The PDK used here is IHP SG13G2 with a modified .lib file: the timing, capacitance and power values were changed, while the .lef, .gds and wire RC files are unchanged. All results below are for the modified .lib, and differ from what the original PDK gives.

--- src/rtl/gray_counter_n.sv ---
// Parametrised up/down Gray-code counter with wrap or saturate
// boundary mode, synchronous Gray load and sticky overflow.
module gray_counter_n #(
   parameter int WIDTH    = 4,
   parameter bit SATURATE = 1'b0
) (
   input  logic             Clk,
   input  logic             Reset,
   input  logic             En,
   input  logic             Up,
   input  logic             Load,
   input  logic [WIDTH-1:0] Load_gray,
   input  logic             Clr_ovf,
   output logic [WIDTH-1:0] Output,
   output logic [WIDTH-1:0] Count_bin,
   output logic             Overflow,
   output logic             Wrap
);

   localparam logic [WIDTH-1:0] ONE  = WIDTH'(1);
   localparam logic [WIDTH-1:0] ZERO = '0;
   localparam logic [WIDTH-1:0] ONES = '1;

   logic [WIDTH-1:0] bin_q, bin_d;
   logic [WIDTH-1:0] gry_q, gry_d;
   logic             ovf_q, ovf_d;
   logic             wrap_q, wrap_d;
   logic             at_top, at_bot, bnd;

   function automatic logic [WIDTH-1:0] g2b(
      input logic [WIDTH-1:0] g
   );
      logic [WIDTH-1:0] b;
      b[WIDTH-1] = g[WIDTH-1];
      for (int i = WIDTH-2; i >= 0; i--)
         b[i] = b[i+1] ^ g[i];
      return b;
   endfunction

   function automatic logic [WIDTH-1:0] b2g(
      input logic [WIDTH-1:0] b
   );
      return b ^ (b >> 1);
   endfunction

   assign at_top = (bin_q == ONES);
   assign at_bot = (bin_q == ZERO);
   assign bnd    = Up ? at_top : at_bot;

   always_comb begin
      bin_d  = bin_q;
      gry_d  = gry_q;
      wrap_d = 1'b0;
      ovf_d  = ovf_q & ~Clr_ovf;
      if (Load) begin
         bin_d = g2b(Load_gray);
         gry_d = Load_gray;
      end else if (En) begin
         if (bnd) begin
            // set beats a same-edge clear
            ovf_d = 1'b1;
            if (!SATURATE) begin
               bin_d  = Up ? ZERO : ONES;
               wrap_d = 1'b1;
            end
         end else begin
            bin_d = Up ? bin_q + ONE
                       : bin_q - ONE;
         end
         gry_d = b2g(bin_d);
      end
   end

   always_ff @(posedge Clk or negedge Reset) begin
      if (!Reset) begin
         bin_q  <= '0;
         gry_q  <= '0;
         ovf_q  <= 1'b0;
         wrap_q <= 1'b0;
      end else begin
         bin_q  <= bin_d;
         gry_q  <= gry_d;
         ovf_q  <= ovf_d;
         wrap_q <= wrap_d;
      end
   end

   assign Output    = gry_q;
   assign Count_bin = bin_q;
   assign Overflow  = ovf_q;
   assign Wrap      = wrap_q;

endmodule

--- config.mk ---
export PLATFORM = ihp-sg13g2
export DESIGN_NAME = gray_counter_n
export DESIGN_NICKNAME = d
export VERILOG_FILES = /design/src/rtl/gray_counter_n.sv
export SDC_FILE = /design/constraint.sdc
export NUM_CORES = 1
export LEC_CHECK = 0
export ABC_AREA = 1
export BUFFER_PORTS_ARGS = -buffer_cell sg13g2_buf_2
export CAP_MARGIN = 20
export CORE_AREA = 18 18 81 84
export DETAILED_ROUTE_END_ITERATION = 10
export DIE_AREA = 0 0 99 102
export LIB_FILES = /design/modified/sg13g2_stdcell_typ_1p20V_25C.lib
export PLACE_DENSITY_LB_ADDON = 0.3
export RECOVER_POWER = 50
export SLEW_MARGIN = 0
export SYNTH_ARGS = -nofsm -noshare
export SYNTH_HDL_FRONTEND = slang
export SYNTH_SLANG_ARGS = --single-unit
export TNS_END_PERCENT = 100
--- constraint.sdc ---
create_clock -name Clk -period 0.8 [get_ports Clk]
set_clock_uncertainty 0.1 [all_clocks]
set_input_delay 0.04 -clock Clk [delete_from_list [all_inputs] [get_ports Clk]]
set_output_delay 0.04 -clock Clk [all_outputs]
set_load 0.02 [all_outputs]
--- ihp-sg13g2_excerpts/config.mk ---
# From ihp-sg13g2/config.mk (excerpt)
# The design's config.mk overrides what is set with ?=.
export DONT_USE_CELLS += \
sg13g2_lgcp_1 \
sg13g2_sighold \
sg13g2_slgcp_1 \
sg13g2_dfrbp_2
export MIN_ROUTING_LAYER    ?= Metal2
export MAX_ROUTING_LAYER    ?= Metal5
--- ihp-sg13g2_excerpts/tech.lef ---
# From ihp-sg13g2/lef/sg13g2_tech.lef (excerpt)
LAYER Metal2
  TYPE ROUTING ;
  DIRECTION VERTICAL ;
  PITCH 0.48 ;
  WIDTH 0.20 ;
END Metal2
LAYER Metal3
  TYPE ROUTING ;
  DIRECTION HORIZONTAL ;
  PITCH 0.42 ;
  WIDTH 0.20 ;
END Metal3
LAYER Metal4
  TYPE ROUTING ;
  DIRECTION VERTICAL ;
  PITCH 0.48 ;
  WIDTH 0.20 ;
END Metal4
LAYER Metal5
  TYPE ROUTING ;
  DIRECTION HORIZONTAL ;
  PITCH 0.42 ;
  WIDTH 0.20 ;
END Metal5
# From ihp-sg13g2/lef/sg13g2_stdcell.lef (excerpt)
SITE CoreSite
  CLASS CORE ;
  SIZE 0.48 BY 3.78 ;
END CoreSite
--- ihp-sg13g2_excerpts/setRC.tcl ---
# From ihp-sg13g2/setRC.tcl (excerpt)
# Resistance in kohm and capacitance in pF, per um of wire. Final timing uses extracted values instead.
set_layer_rc -layer Metal2 -resistance 2.53519E-03 -capacitance 1.69121E-04
set_layer_rc -layer Metal3 -resistance 1.54329E-03 -capacitance 1.82832E-04
set_layer_rc -layer Metal4 -resistance 6.31424E-04 -capacitance 1.66454E-04
set_layer_rc -layer Metal5 -resistance 6.84051E-04 -capacitance 8.57431E-05
set_wire_rc -signal -resistance 2.07259E-03 -capacitance 1.73072E-04
set_wire_rc -clock -resistance 2.48603E-03 -capacitance 1.44812E-04
--- ihp-sg13g2_excerpts/modified/cells.lib ---
/* Modified .lib (not the original IHP SG13G2 values) */
/* An excerpt, not the whole library; the values are the modified ones that the flow read. Cells:
   for some kinds of gate, the type with the most total area after synthesis of the first run. Some
   cells of the worst setup path after synthesis of the first run are included. Delay tables are
   given for some arcs of that path, cut to the rows and columns near its slews and loads. The other
   tables are samples, cut to their first index points. Other cells, attributes and tables are
   omitted. */
/* /design/modified/sg13g2_stdcell_typ_1p20V_25C.lib (modified) */
library (sg13g2_stdcell_typ_1p20V_25C) {
  delay_model : table_lookup;
  capacitive_load_unit (1,pf);
  leakage_power_unit : "1pW";
  time_unit : "1ns";
  voltage_unit : "1V";
  nom_voltage : 1.2;
  power_lut_template (POWER_7x7ds1) {
    variable_1 : input_transition_time;
    variable_2 : total_output_net_capacitance;
  }
  lu_table_template (TIMING_DELAY_7x7ds1) {
    variable_1 : input_net_transition;
    variable_2 : total_output_net_capacitance;
  }
  power_lut_template (passive_POWER_7x1ds1) {
    variable_1 : input_transition_time;
  }
  cell (sg13g2_a21oi_1) {
    area : 9.072;
    cell_leakage_power : 53.8042;
    pin (Y) {
      direction : "output";
      function : "!((A1*A2)+B1)";
      max_capacitance : 0.3;
      timing () {
        related_pin : "A1";
        timing_sense : negative_unate;
        timing_type : combinational;
        cell_rise (TIMING_DELAY_7x7ds1) {
          index_1 ("0.0186, 0.0966, 0.174");
          index_2 ("0.001, 0.0234, 0.039");
          values ( \
            "0.0356518, 0.135814, 0.204239", \
            "0.0552123, 0.160483, 0.22923", \
            "0.0659198, 0.181224, 0.250846" \
          );
        }
      }
    }
    pin (A1) {
      direction : "input";
      capacitance : 0.00247141;
    }
    pin (A2) {
      direction : "input";
      capacitance : 0.00250058;
    }
    pin (B1) {
      direction : "input";
      capacitance : 0.0023602;
    }
  }
  cell (sg13g2_and2_1) {
    area : 9.072;
    cell_leakage_power : 74.3094;
    pin (X) {
      direction : "output";
      function : "(A*B)";
      max_capacitance : 0.3;
      timing () {
        related_pin : "A";
        timing_sense : positive_unate;
        timing_type : combinational;
        cell_rise (TIMING_DELAY_7x7ds1) {
          index_1 ("0.0186, 0.0966");
          index_2 ("0.001, 0.0234, 0.039");
          values ( \
            "0.0583418, 0.118872, 0.157331", \
            "0.0866687, 0.148056, 0.186447" \
          );
        }
      }
    }
    pin (A) {
      direction : "input";
      capacitance : 0.00213575;
    }
    pin (B) {
      direction : "input";
      capacitance : 0.00213034;
    }
  }
  cell (sg13g2_buf_1) {
    area : 7.2576;
    cell_leakage_power : 67.2934;
    pin (X) {
      direction : "output";
      function : "A";
      max_capacitance : 0.3;
      timing () {
        related_pin : "A";
        timing_sense : positive_unate;
        timing_type : combinational;
        cell_rise (TIMING_DELAY_7x7ds1) {
          index_1 ("0.0186, 0.0966");
          index_2 ("0.001, 0.0234, 0.039");
          values ( \
            "0.0407547, 0.0945583, 0.130291", \
            "0.0680389, 0.122367, 0.158157" \
          );
        }
      }
    }
    pin (A) {
      direction : "input";
      capacitance : 0.00185598;
    }
  }
  cell (sg13g2_dfrbpq_1) {
    area : 48.9888;
    cell_leakage_power : 306.31;
    pin (Q) {
      direction : "output";
      function : "IQ";
      max_capacitance : 0.3;
      timing () {
        related_pin : "CLK";
        timing_sense : non_unate;
        timing_type : rising_edge;
        cell_rise (TIMING_DELAY_7x7ds1) {
          index_1 ("0.0186, 0.0966");
          index_2 ("0.001, 0.0234, 0.039, 0.0648");
          values ( \
            "0.103166, 0.146227, 0.174816, 0.22225", \
            "0.127963, 0.171403, 0.200068, 0.247266" \
          );
        }
      }
    }
    pin (CLK) {
      direction : "input";
      capacitance : 0.00268659;
      internal_power () {
        rise_power (passive_POWER_7x1ds1) {
          index_1 ("0.0186, 0.0966");
          values ( \
            "0.00894791, 0.00863501" \
          );
        }
      }
    }
    pin (D) {
      direction : "input";
      capacitance : 0.00137703;
    }
    pin (RESET_B) {
      direction : "input";
      capacitance : 0.00493406;
    }
    ff (IQ,IQN) {
      clear : "RESET_B'";
      clocked_on : "CLK";
      next_state : "D";
    }
  }
  cell (sg13g2_inv_1) {
    area : 5.4432;
    cell_leakage_power : 45.9923;
    pin (Y) {
      direction : "output";
      function : "!(A)";
      max_capacitance : 0.3;
      timing () {
        related_pin : "A";
        timing_sense : negative_unate;
        timing_type : combinational;
        cell_rise (TIMING_DELAY_7x7ds1) {
          index_1 ("0.0186, 0.0966");
          index_2 ("0.001, 0.0234, 0.039");
          values ( \
            "0.0201534, 0.083199, 0.125574", \
            "0.0390367, 0.124831, 0.168895" \
          );
        }
      }
    }
    pin (A) {
      direction : "input";
      capacitance : 0.0026954;
    }
  }
  cell (sg13g2_nand2_1) {
    area : 7.2576;
    cell_leakage_power : 63.3716;
    pin (Y) {
      direction : "output";
      function : "!(A*B)";
      max_capacitance : 0.3;
      timing () {
        related_pin : "A";
        timing_sense : negative_unate;
        timing_type : combinational;
        cell_rise (TIMING_DELAY_7x7ds1) {
          index_1 ("0.0186, 0.0966, 0.174");
          index_2 ("0.001, 0.0234, 0.039");
          values ( \
            "0.0265801, 0.101627, 0.152212", \
            "0.0511356, 0.15153, 0.20392", \
            "0.0633898, 0.19107, 0.249718" \
          );
        }
      }
      internal_power () {
        related_pin : "B";
        rise_power (POWER_7x7ds1) {
          index_1 ("0.0186, 0.0966");
          index_2 ("0.001, 0.0234, 0.039");
          values ( \
            "0.0010358, 0.00111414, 0.00110104", \
            "0.000954796, 0.00104186, 0.00104462" \
          );
        }
      }
    }
    pin (A) {
      direction : "input";
      capacitance : 0.00288593;
    }
    pin (B) {
      direction : "input";
      capacitance : 0.00297812;
    }
  }
  cell (sg13g2_nor2_1) {
    area : 7.2576;
    cell_leakage_power : 41.4618;
    pin (Y) {
      direction : "output";
      function : "!(A+B)";
      max_capacitance : 0.3;
      timing () {
        related_pin : "A";
        timing_sense : negative_unate;
        timing_type : combinational;
        cell_fall (TIMING_DELAY_7x7ds1) {
          index_1 ("0.0966, 0.174, 0.3294");
          index_2 ("0.001, 0.0234, 0.039");
          values ( \
            "0.056066, 0.134339, 0.174862", \
            "0.0724991, 0.172923, 0.220236", \
            "0.094493, 0.231134, 0.291382" \
          );
        }
      }
    }
    pin (A) {
      direction : "input";
      capacitance : 0.00240214;
    }
    pin (B) {
      direction : "input";
      capacitance : 0.00230606;
    }
  }
  cell (sg13g2_nor2_2) {
    area : 10.8864;
    pin (Y) {
      direction : "output";
      function : "!(A+B)";
      max_capacitance : 0.3;
      timing () {
        related_pin : "A";
        timing_sense : negative_unate;
        timing_type : combinational;
        cell_rise (TIMING_DELAY_7x7ds1) {
          index_1 ("0.0186, 0.0966, 0.174");
          index_2 ("0.001, 0.0234, 0.039");
          values ( \
            "0.0429401, 0.115761, 0.1652", \
            "0.0683736, 0.149219, 0.199526", \
            "0.0813035, 0.175196, 0.228437" \
          );
        }
      }
      timing () {
        related_pin : "B";
        timing_sense : negative_unate;
        timing_type : combinational;
        cell_fall (TIMING_DELAY_7x7ds1) {
          index_1 ("0.0966, 0.174");
          index_2 ("0.001, 0.0234, 0.039");
          values ( \
            "0.0421103, 0.0948843, 0.11929", \
            "0.0529542, 0.123022, 0.154239" \
          );
        }
      }
    }
    pin (A) {
      direction : "input";
      capacitance : 0.00458462;
    }
    pin (B) {
      direction : "input";
      capacitance : 0.00442741;
    }
  }
  cell (sg13g2_o21ai_1) {
    area : 9.072;
    cell_leakage_power : 67.1192;
    pin (Y) {
      direction : "output";
      function : "!((A1+A2)*B1)";
      max_capacitance : 0.3;
      timing () {
        related_pin : "A2";
        timing_sense : negative_unate;
        timing_type : combinational;
        cell_rise (TIMING_DELAY_7x7ds1) {
          index_1 ("0.0186, 0.0966");
          index_2 ("0.001, 0.0234");
          values ( \
            "0.0391841, 0.144964", \
            "0.0588913, 0.168835" \
          );
        }
      }
      internal_power () {
        related_pin : "B1";
        rise_power (POWER_7x7ds1) {
          index_1 ("0.0186, 0.0966");
          index_2 ("0.001, 0.0234, 0.039");
          values ( \
            "0.00101842, 0.00132726, 0.00132267", \
            "0.000926194, 0.00118532, 0.00120876" \
          );
        }
      }
    }
    pin (A1) {
      direction : "input";
      capacitance : 0.00289953;
    }
    pin (A2) {
      direction : "input";
      capacitance : 0.00287292;
    }
    pin (B1) {
      direction : "input";
      capacitance : 0.00276028;
    }
  }
  cell (sg13g2_or2_1) {
    area : 9.072;
    cell_leakage_power : 51.7028;
    pin (X) {
      direction : "output";
      function : "(A+B)";
      max_capacitance : 0.3;
      timing () {
        related_pin : "A";
        timing_sense : positive_unate;
        timing_type : combinational;
        cell_rise (TIMING_DELAY_7x7ds1) {
          index_1 ("0.0186, 0.0966, 0.174");
          index_2 ("0.001, 0.0234");
          values ( \
            "0.0636944, 0.138245", \
            "0.105689, 0.180832", \
            "0.132772, 0.208896" \
          );
        }
      }
    }
    pin (A) {
      direction : "input";
      capacitance : 0.00246875;
    }
    pin (B) {
      direction : "input";
      capacitance : 0.00229712;
    }
  }
  cell (sg13g2_xnor2_1) {
    area : 14.5152;
    cell_leakage_power : 93.4882;
    pin (Y) {
      direction : "output";
      function : "!(A^B)";
      max_capacitance : 0.3;
      timing () {
        related_pin : "B";
        timing_sense : non_unate;
        timing_type : combinational;
        cell_rise (TIMING_DELAY_7x7ds1) {
          index_1 ("0.0186, 0.0966");
          index_2 ("0.001, 0.0234, 0.039");
          values ( \
            "0.044783, 0.1712, 0.256721", \
            "0.0716671, 0.205412, 0.291209" \
          );
        }
      }
    }
    pin (A) {
      direction : "input";
      capacitance : 0.00511583;
    }
    pin (B) {
      direction : "input";
      capacitance : 0.00463036;
    }
  }
}
# results with the modified .lib
* The excerpt's cells in the synthesized netlist of the first run *
cells by type
  library cell     number  area of all instances (µm²)
  dfrbpq_1         9       440.9
  o21ai_1          16      145.2
  nand2_1          11      79.8
  nor2_1           9       65.3
  a21oi_1          5       45.4
  inv_1            8       43.5
  nor2_2           4       43.5
  xnor2_1          3       43.5
  buf_1            2       14.5
  and2_1           1       9.1
  or2_1            1       9.1
  other types (6)  10      119.7
  total            79      1059.5

* Cell delays on the worst setup path before layout of the first run *
No wires, ideal clock.

launch
  path type = register to register
  clock arrival at the launching flip-flop = 0.0000 ns

arcs
  library cell  timing arc  edge in and out  slew at the input (ns)  load (pF)  arc delay (ns)
  dfrbpq_1      CLK -> Q    rise -> rise     0.0000                  0.0376     0.1663
  nor2_1        A -> Y      rise -> fall     0.1057                  0.0027     0.0642
  o21ai_1       A2 -> Y     fall -> rise     0.0396                  0.0077     0.0764
  xnor2_1       B -> Y      rise -> rise     0.0761                  0.0166     0.1562
  nor2_2        B -> Y      rise -> fall     0.1601                  0.0046     0.0618
  nor2_2        A -> Y      fall -> rise     0.0428                  0.0030     0.0577
  o21ai_1       A2 -> Y     rise -> fall     0.0364                  0.0014     0.0310

at the end point
  arrival time = 0.6137 ns
  data required time = 0.6219 ns
  path slack = 0.0082 ns

# results with the modified .lib
==> metrics.txt, run 1 <==
Max rail drop VDD=around 0.0038 V; die area=10100 sq um; All-Layer GR Usage=3.56%; Vias=592; Top delay family on crit path=compound AO/OA/AOI/OAI gates; IO Pins=20; Slew HR=95.2%; CP startpoint kind=flip-flop; dpl ws=-0.0346 ns; Die X=99 microns; critical path required time=0.75 ns; pin count of the biggest net entering global routing=9; Detailed Route WL=roughly 2.3 mm; # rows=17; Max FO, Critical Path=5; Crit Path Class=reg -> reg; Seq cells post-synth=9; Die H=102 microns; mapped cell area=1060 sq um; dpl cells=about 100; fin crit period=roughly 0.8 ns; Crit path top cell by count=o21ai_1; Tap Cells=0; CP max stage cell=dfrbpq_2; Post-Syn Nets=89; Setup crit end kind=flip-flop; non-filler cells in the finished layout=117; Metal4 wire length=0 microns; CP bufs+invs=1; worst-case clock buffer depth=2; DRC violation total after the first TritonRoute iteration=25; post-route ant nets=0; post-synthesis area per instance=about 13 sq um; CTS Buf Count=3; number of max-cap violations=0; Core Area=4010 sq um; first-pass GRT wire length=3.97 mm; P_leak=about 120 nW; Cell variety after synth=17; Crit path largest cell delay=roughly 0.14 ns; Final Hold Viols=0; max frequency=1280 MHz; status=completed; Slew Viols, Final=0; # setup viols final=0; Initial Utilization=26.4%; Cell Pwr Density=806 nW/um^2; CTS tree=built; number of port buffers=19; Initial DRT Pass Iterations=4; latest clock arrival within the worst-skew pair=between 0.1 and 0.15 ns; NetSw=approximately 0.38 mW; layout cell share with drive strength beyond 1=22.2%; Seq/Total Area, Yosys=41.6%; root buf cell=buf_2; PnR Total Power=1.14 mW; Clk pwr share=12.5%; power share of the sequential group=between 50 and 60%; vias in the first global route=676; multi-input combinational cell area=553 sq um; Metal3 wire len=1.08 mm; Layout area overhead=33.7%; # fillers=between 200 and 300; hpwl dp=1.79 mm; Hold WC Path Type=in -> reg; Worst EP arrival=between 0.7 and 0.8 ns; final net count=approximately 130; Antenna diodes=0; H-tree levels=1; CTS sink count=9; FF/Latch Area=443 sq um; Internal Dissipation=~0.76 mW; gpl congestion=approximately 0.48; worst setup margin=0.0202 ns; drt wl/cell=approximately 19 microns; sw frac=33.5%; post-synthesis cell count=79; CP Cell Sequence=nor2_2 -> o21ai_1 -> o21ai_1 -> buf_1 -> o21ai_1 -> o21ai_1 -> o21ai_1; logic gate share of total power=33.3%; initial antenna violation count=0; drt via density=a little over 5; DRC errors left=0; Tightest Pin Transition=approximately 0.12 ns; hold_ws=about 0.0073 ns; register clock-pin slew on the reported worst setup and hold paths=0.05 ns; Metal2 Wirelength=1.18 mm; Tcrit/Tclk final=97.5%; GRT overflow=0; Yosys warnings=1; RSZ-0062 raised after global routing=true; max-fanout violation count=0
==> tightest hold or removal path, delay by kind of cell <==
kind	cells	cell delay [ns]
and+or+nand+nor	1	0.08
buffers and inverters	1	0.05
AOI/OAI and AO/OA	1	0.05
==> worst paths after layout <==
kind | from | end | slack [ns] | cells past startpoint
min in group asynchronous | Reset | Count_bin[1]$_DFFE_PN0P_ | 0.30 | 2
max in group asynchronous | Reset | Overflow$_DFF_PN0_ | 0.13 | 3
worst min register to register | Overflow$_DFF_PN0_ | Overflow$_DFF_PN0_ | 0.10 | 2
worst max register to register | Count_bin[1]$_DFFE_PN0P_ | Output[2]$_DFFE_PN0P_ | 0.02 | 7
worst min-delay path | En | Count_bin[2]$_DFFE_PN0P_ | 0.007 | 3
worst max-delay path | Count_bin[1]$_DFFE_PN0P_ | Output[2]$_DFFE_PN0P_ | 0.02 | 7
==> flip-flops by register name (all words and copies together), names as in the netlist <==
name	count
Wrap	1
Overflow	1
Output	3
Count_bin	4
==> synthesized netlist by cell type <==
library cell	count	area [sq um]
o21ai_1	16	145
nand2_1	11	79.8
dfrbpq_1	9	441
nor2_1	9	65.3
inv_1	8	43.5
a21oi_1	5	45.4
nor2_2	4	43.5
a21o_1	3	38.1
xnor2_1	3	43.5
a22oi_1	2	21.7
buf_1	2	14.5
nand2b_1	2	18.1
and2_1	1	9.07
buf_2	1	9.07
inv_8	1	18.1
or2_1	1	9.07
xor2_1	1	14.5
==> cell families (layout without fill, tap and decap cells) <==
kind of cell,after synthesis,in the layout,share of synthesized area [%]
buffers and inverters,12,50,8.05
flip-flops,9,9,41.6
AO/OA/AOI/OAI,26,26,23.6
AND/OR/NAND/NOR,28,28,21.2
XOR/XNOR,4,4,5.48
==> metrics by stage <==
| step | setup TNS [ns] | instance area (sq um) | util, % |
|---|---|---|---|
| 3_3_place_gp | -0.00505 | 1270 | 31.6 |
| 4_1_cts | 0 | 1380 | 34.4 |
| 6_report | 0 | 1420 | 35.3 |
| 2_1_floorplan | 0 | 1060 | - |
| 5_1_grt | -0.0898 | 1420 | 35.3 |
| 3_5_place_dp | -0.0416 | 1270 | 31.6 |
==> cells in the final DEF (no fill, tap or decap) <==
| cell | count |
|---|---|
| o21ai_1 | 16 |
| nand2b_1 | 2 |
| nor2_2 | 7 |
| buf_2 | 15 |
| a21oi_1 | 4 |
| buf_1 | 21 |
| a22oi_1 | 2 |
| nand2_1 | 10 |
| dfrbpq_1 | 8 |
| a21oi_2 | 1 |
| and2_1 | 1 |
| or2_1 | 1 |
| dfrbpq_2 | 1 |
| dlygate4sd3_1 | 4 |
| a21o_1 | 3 |
| inv_1 | 9 |
| nor2_1 | 6 |
| xor2_1 | 1 |
| nand2_2 | 1 |
| xnor2_1 | 3 |
| inv_8 | 1 |
==> cell type report <==
| type | count | area share [%] |
|---|---|---|
| sequential | 9 | 31.2 |
| clock buffer | 3 | 1.92 |
| inverter | 9 | 4.35 |
| clock inverter | 1 | 0.384 |
| timing repair buffer | 37 | 23.0 |
| multi-input combinational | 58 | 39.1 |
==> layer usage <==
| layer | vias to the layer above | part of all wire (%) | track usage (%) |
|---|---|---|---|
| Metal1 | 340 | - | - |
| Metal2 | 252 | 52 | 7.99 |
| Metal4 | 0 | 0 | 0 |
| Metal5 | - | 0 | 0 |
| Metal3 | 0 | 48 | 6.35 |
==> power groups by stage <==
stage / clock network (mW) / registers, mW / logic, mW
2_1_floorplan: 0 / 0.676 / 0.158
3_3_place_gp: 0 / 0.623 / 0.346
3_5_place_dp: 0 / 0.623 / 0.349
4_1_cts: 0.150 / 0.618 / 0.372
5_1_grt: 0.168 / 0.629 / 0.439
6_report: 0.143 / 0.619 / 0.381
==> timing repair <==
| item | in CTS | in global routing |
|---|---|---|
| setup buffers | 2 | 4 |
| resized for setup | 0 | 6 |
| hold endpoints to repair | 8 | 0 |
| hold buffers | 4 | 0 |
| endpoints found under the setup margin | 2 | 3 |
| pin swaps | 2 | 5 |
No activity file was read; power rests on OpenSTA's default activity.
==> inputs of run 2 (changes only) <==
Settings changed: PLACE_DENSITY_LB_ADDON 0.3 to 0.15.
# results with the modified .lib
==> run 2 against run 1 <==
Against the previous run:
- core utilization up 0.86 points
- first-iteration DRC count rose to 2.9 times the previous value
- via count up 5.2%
- power up 1.6%
- combinational power up 5.2%
- fmax down 0.53%
- clock power about the same
- final cell count up 2.6%
- largest cell class unchanged
==> metrics.txt, run 2 (synthesis results as in run 1) <==
status=completed; Slew HR=93.5%; logic gate share of total power=34.5%; All-Layer GR Usage=3.57%; critical path required time=0.75 ns; Slew Viols, Final=0; Max rail drop VDD=0.00640 V; Initial Utilization=26.4%; die area=roughly 10000 sq um; drt via density=5.19; # setup viols final=0; Die H=102 microns; worst-case clock buffer depth=2; dpl cells=107; CTS Buf Count=3; Die X=99 microns; RSZ-0062 raised after global routing=true; power share of the sequential group=52.9%; max-fanout violation count=0; CTS sink count=9; multi-input combinational cell area=between 500 and 600 sq um; # fillers=288; Worst EP arrival=0.73 ns; max reg flops=4; layout cell share with drive strength beyond 1=about a quarter; CTS tree=built; final net count=131; most frequent cells in the layout=buf_1, buf_2, o21ai_1; pin count of the biggest net entering global routing=7; fin util=36.2%; sw frac=33.7%; drt wl/cell=20.2 microns; Layout area overhead=37.0%; Crit Path Class=reg -> reg; max frequency=1280 MHz; P_leak=116 nW; Tap Cells=0; IO Pins=20; CP startpoint kind=flip-flop; Tightest Pin Transition=0.162 ns; GRT overflow=0; # rows=17; Antenna diodes=0; Detailed Route WL=2.42 mm; vias in the first global route=640; H-tree levels=1; Hold WC Path Type=in -> reg; register clock-pin slew on the reported worst setup and hold paths=0.04 ns; depth of the worst hold-timing path=5; most common cell after layout, fill and taps aside=buf_1; non-filler cells in the finished layout=120; R2R cell count=6; Setup crit end kind=flip-flop; Initial DRT Pass Iterations=4; Max FO, Critical Path=5; root buf cell=buf_2; FF/Latch Area=about 440 sq um; hpwl dp=1.89 mm; Cell Pwr Density=800 nW/um^2; latest clock arrival within the worst-skew pair=0.12 ns; Core Area=4010 sq um; DRC errors left=0; first-pass GRT wire length=3.92 mm; final setup TNS=0 ns; gpl congestion=around 0.47; Tcrit/Tclk final=98.0%; Clk pwr share=between 10 and 15%; Internal Dissipation=approximately 0.77 mW; NetSw=0.391 mW; post-route ant nets=0; fin crit period=0.784 ns; CP Cell Sequence=xnor2_1 -> xnor2_1 -> nand2_2 -> o21ai_1 -> nor2_2 -> o21ai_1; CP max stage cell=dfrbpq_2; Crit path largest cell delay=0.14 ns; Vias=about 620; Final Hold Viols=0; initial antenna violation count=0; Worst R2R Setup Slack=roughly 0.016 ns; number of max-cap violations=0; number of port buffers=19; PnR Total Power=1.16 mW; DRC violation total after the first TritonRoute iteration=73
[run 2: changes by cell type in the layout (fill, tap and decap cells not counted), sizes merged]
cell         change
dlygate4sd3      +1
buf              +2
[run 2: area by class of cell]
| class | instances | area share (%) |
|---|---|---|
| timing repair buffer | 40 | 25.0 |
| multi-input combinational | 58 | 38.0 |
| sequential | 9 | 30.5 |
| inverter | 9 | 4.25 |
| clock buffer | 3 | 1.88 |
| clock inverter | 1 | 0.375 |
[run 2: worst max-delay path, delay by kind of cell, from the launching register on]
kind,cells,cell delay [ns]
DFF,1,0.14
and+or+nand+nor,2,0.15
AOI/OAI and AO/OA,2,0.09
xor gates and xnor gates,2,0.24
[run 2: metal layers]
metal | share of wire, % | global-route usage [%] | routed length [microns] | vias up
Metal2 | 61 | 9.87 | 1470 | 268
Metal4 | 1.2 | 0 | 28 | 0
Metal3 | 38 | 4.91 | 926 | 9
Metal1 | - | - | - | 346
Metal5 | 0 | 0 | 0 | -
[run 2: timing repair]
| action | in CTS | in global routing |
|---|---|---|
| resized for setup | 0 | 6 |
| pin swaps | 1 | 7 |
| endpoints found under the setup margin | 2 | 4 |
| endpoints found under the hold margin | 7 | 0 |
| setup buffers | 1 | 3 |
| hold buffers | 5 | 0 |
[run 2: stage by stage]
| step | hold WS, ns | area [sq um] | worst slack [ns] |
|---|---|---|---|
| global placement | 0.0809 | 1300 | -0.00395 |
| finish | 0.0306 | 1450 | 0.0161 |
| global route | 0.0481 | 1450 | -0.0487 |
| CTS | 0.0351 | 1420 | 0.00740 |
| floorplan | 0.00403 | 1060 | 0.00824 |
| detailed placement | 0.0809 | 1300 | -0.0201 |
[run 2: worst paths after layout]
kind | startpoint | to
max | Count_bin[1]$_DFFE_PN0P_ | Output[1]$_DFFE_PN0P_
min | Load_gray[2] | Output[2]$_DFFE_PN0P_
max reg2reg | Count_bin[1]$_DFFE_PN0P_ | Output[1]$_DFFE_PN0P_
min reg2reg | Overflow$_DFF_PN0_ | Overflow$_DFF_PN0_
max in group asynchronous | Reset | Count_bin[3]$_DFFE_PN0P_
min in group asynchronous | Reset | Output[0]$_DFFE_PN0P_
[run 2: power groups by stage]
stage | Clock [mW] | Sequential, mW | Combinational (mW)
2_1_floorplan | 0 | 0.676 | 0.158
3_3_place_gp | 0 | 0.618 | 0.368
3_5_place_dp | 0 | 0.621 | 0.362
4_1_cts | 0.154 | 0.615 | 0.383
5_1_grt | 0.170 | 0.626 | 0.457
6_report | 0.146 | 0.615 | 0.401
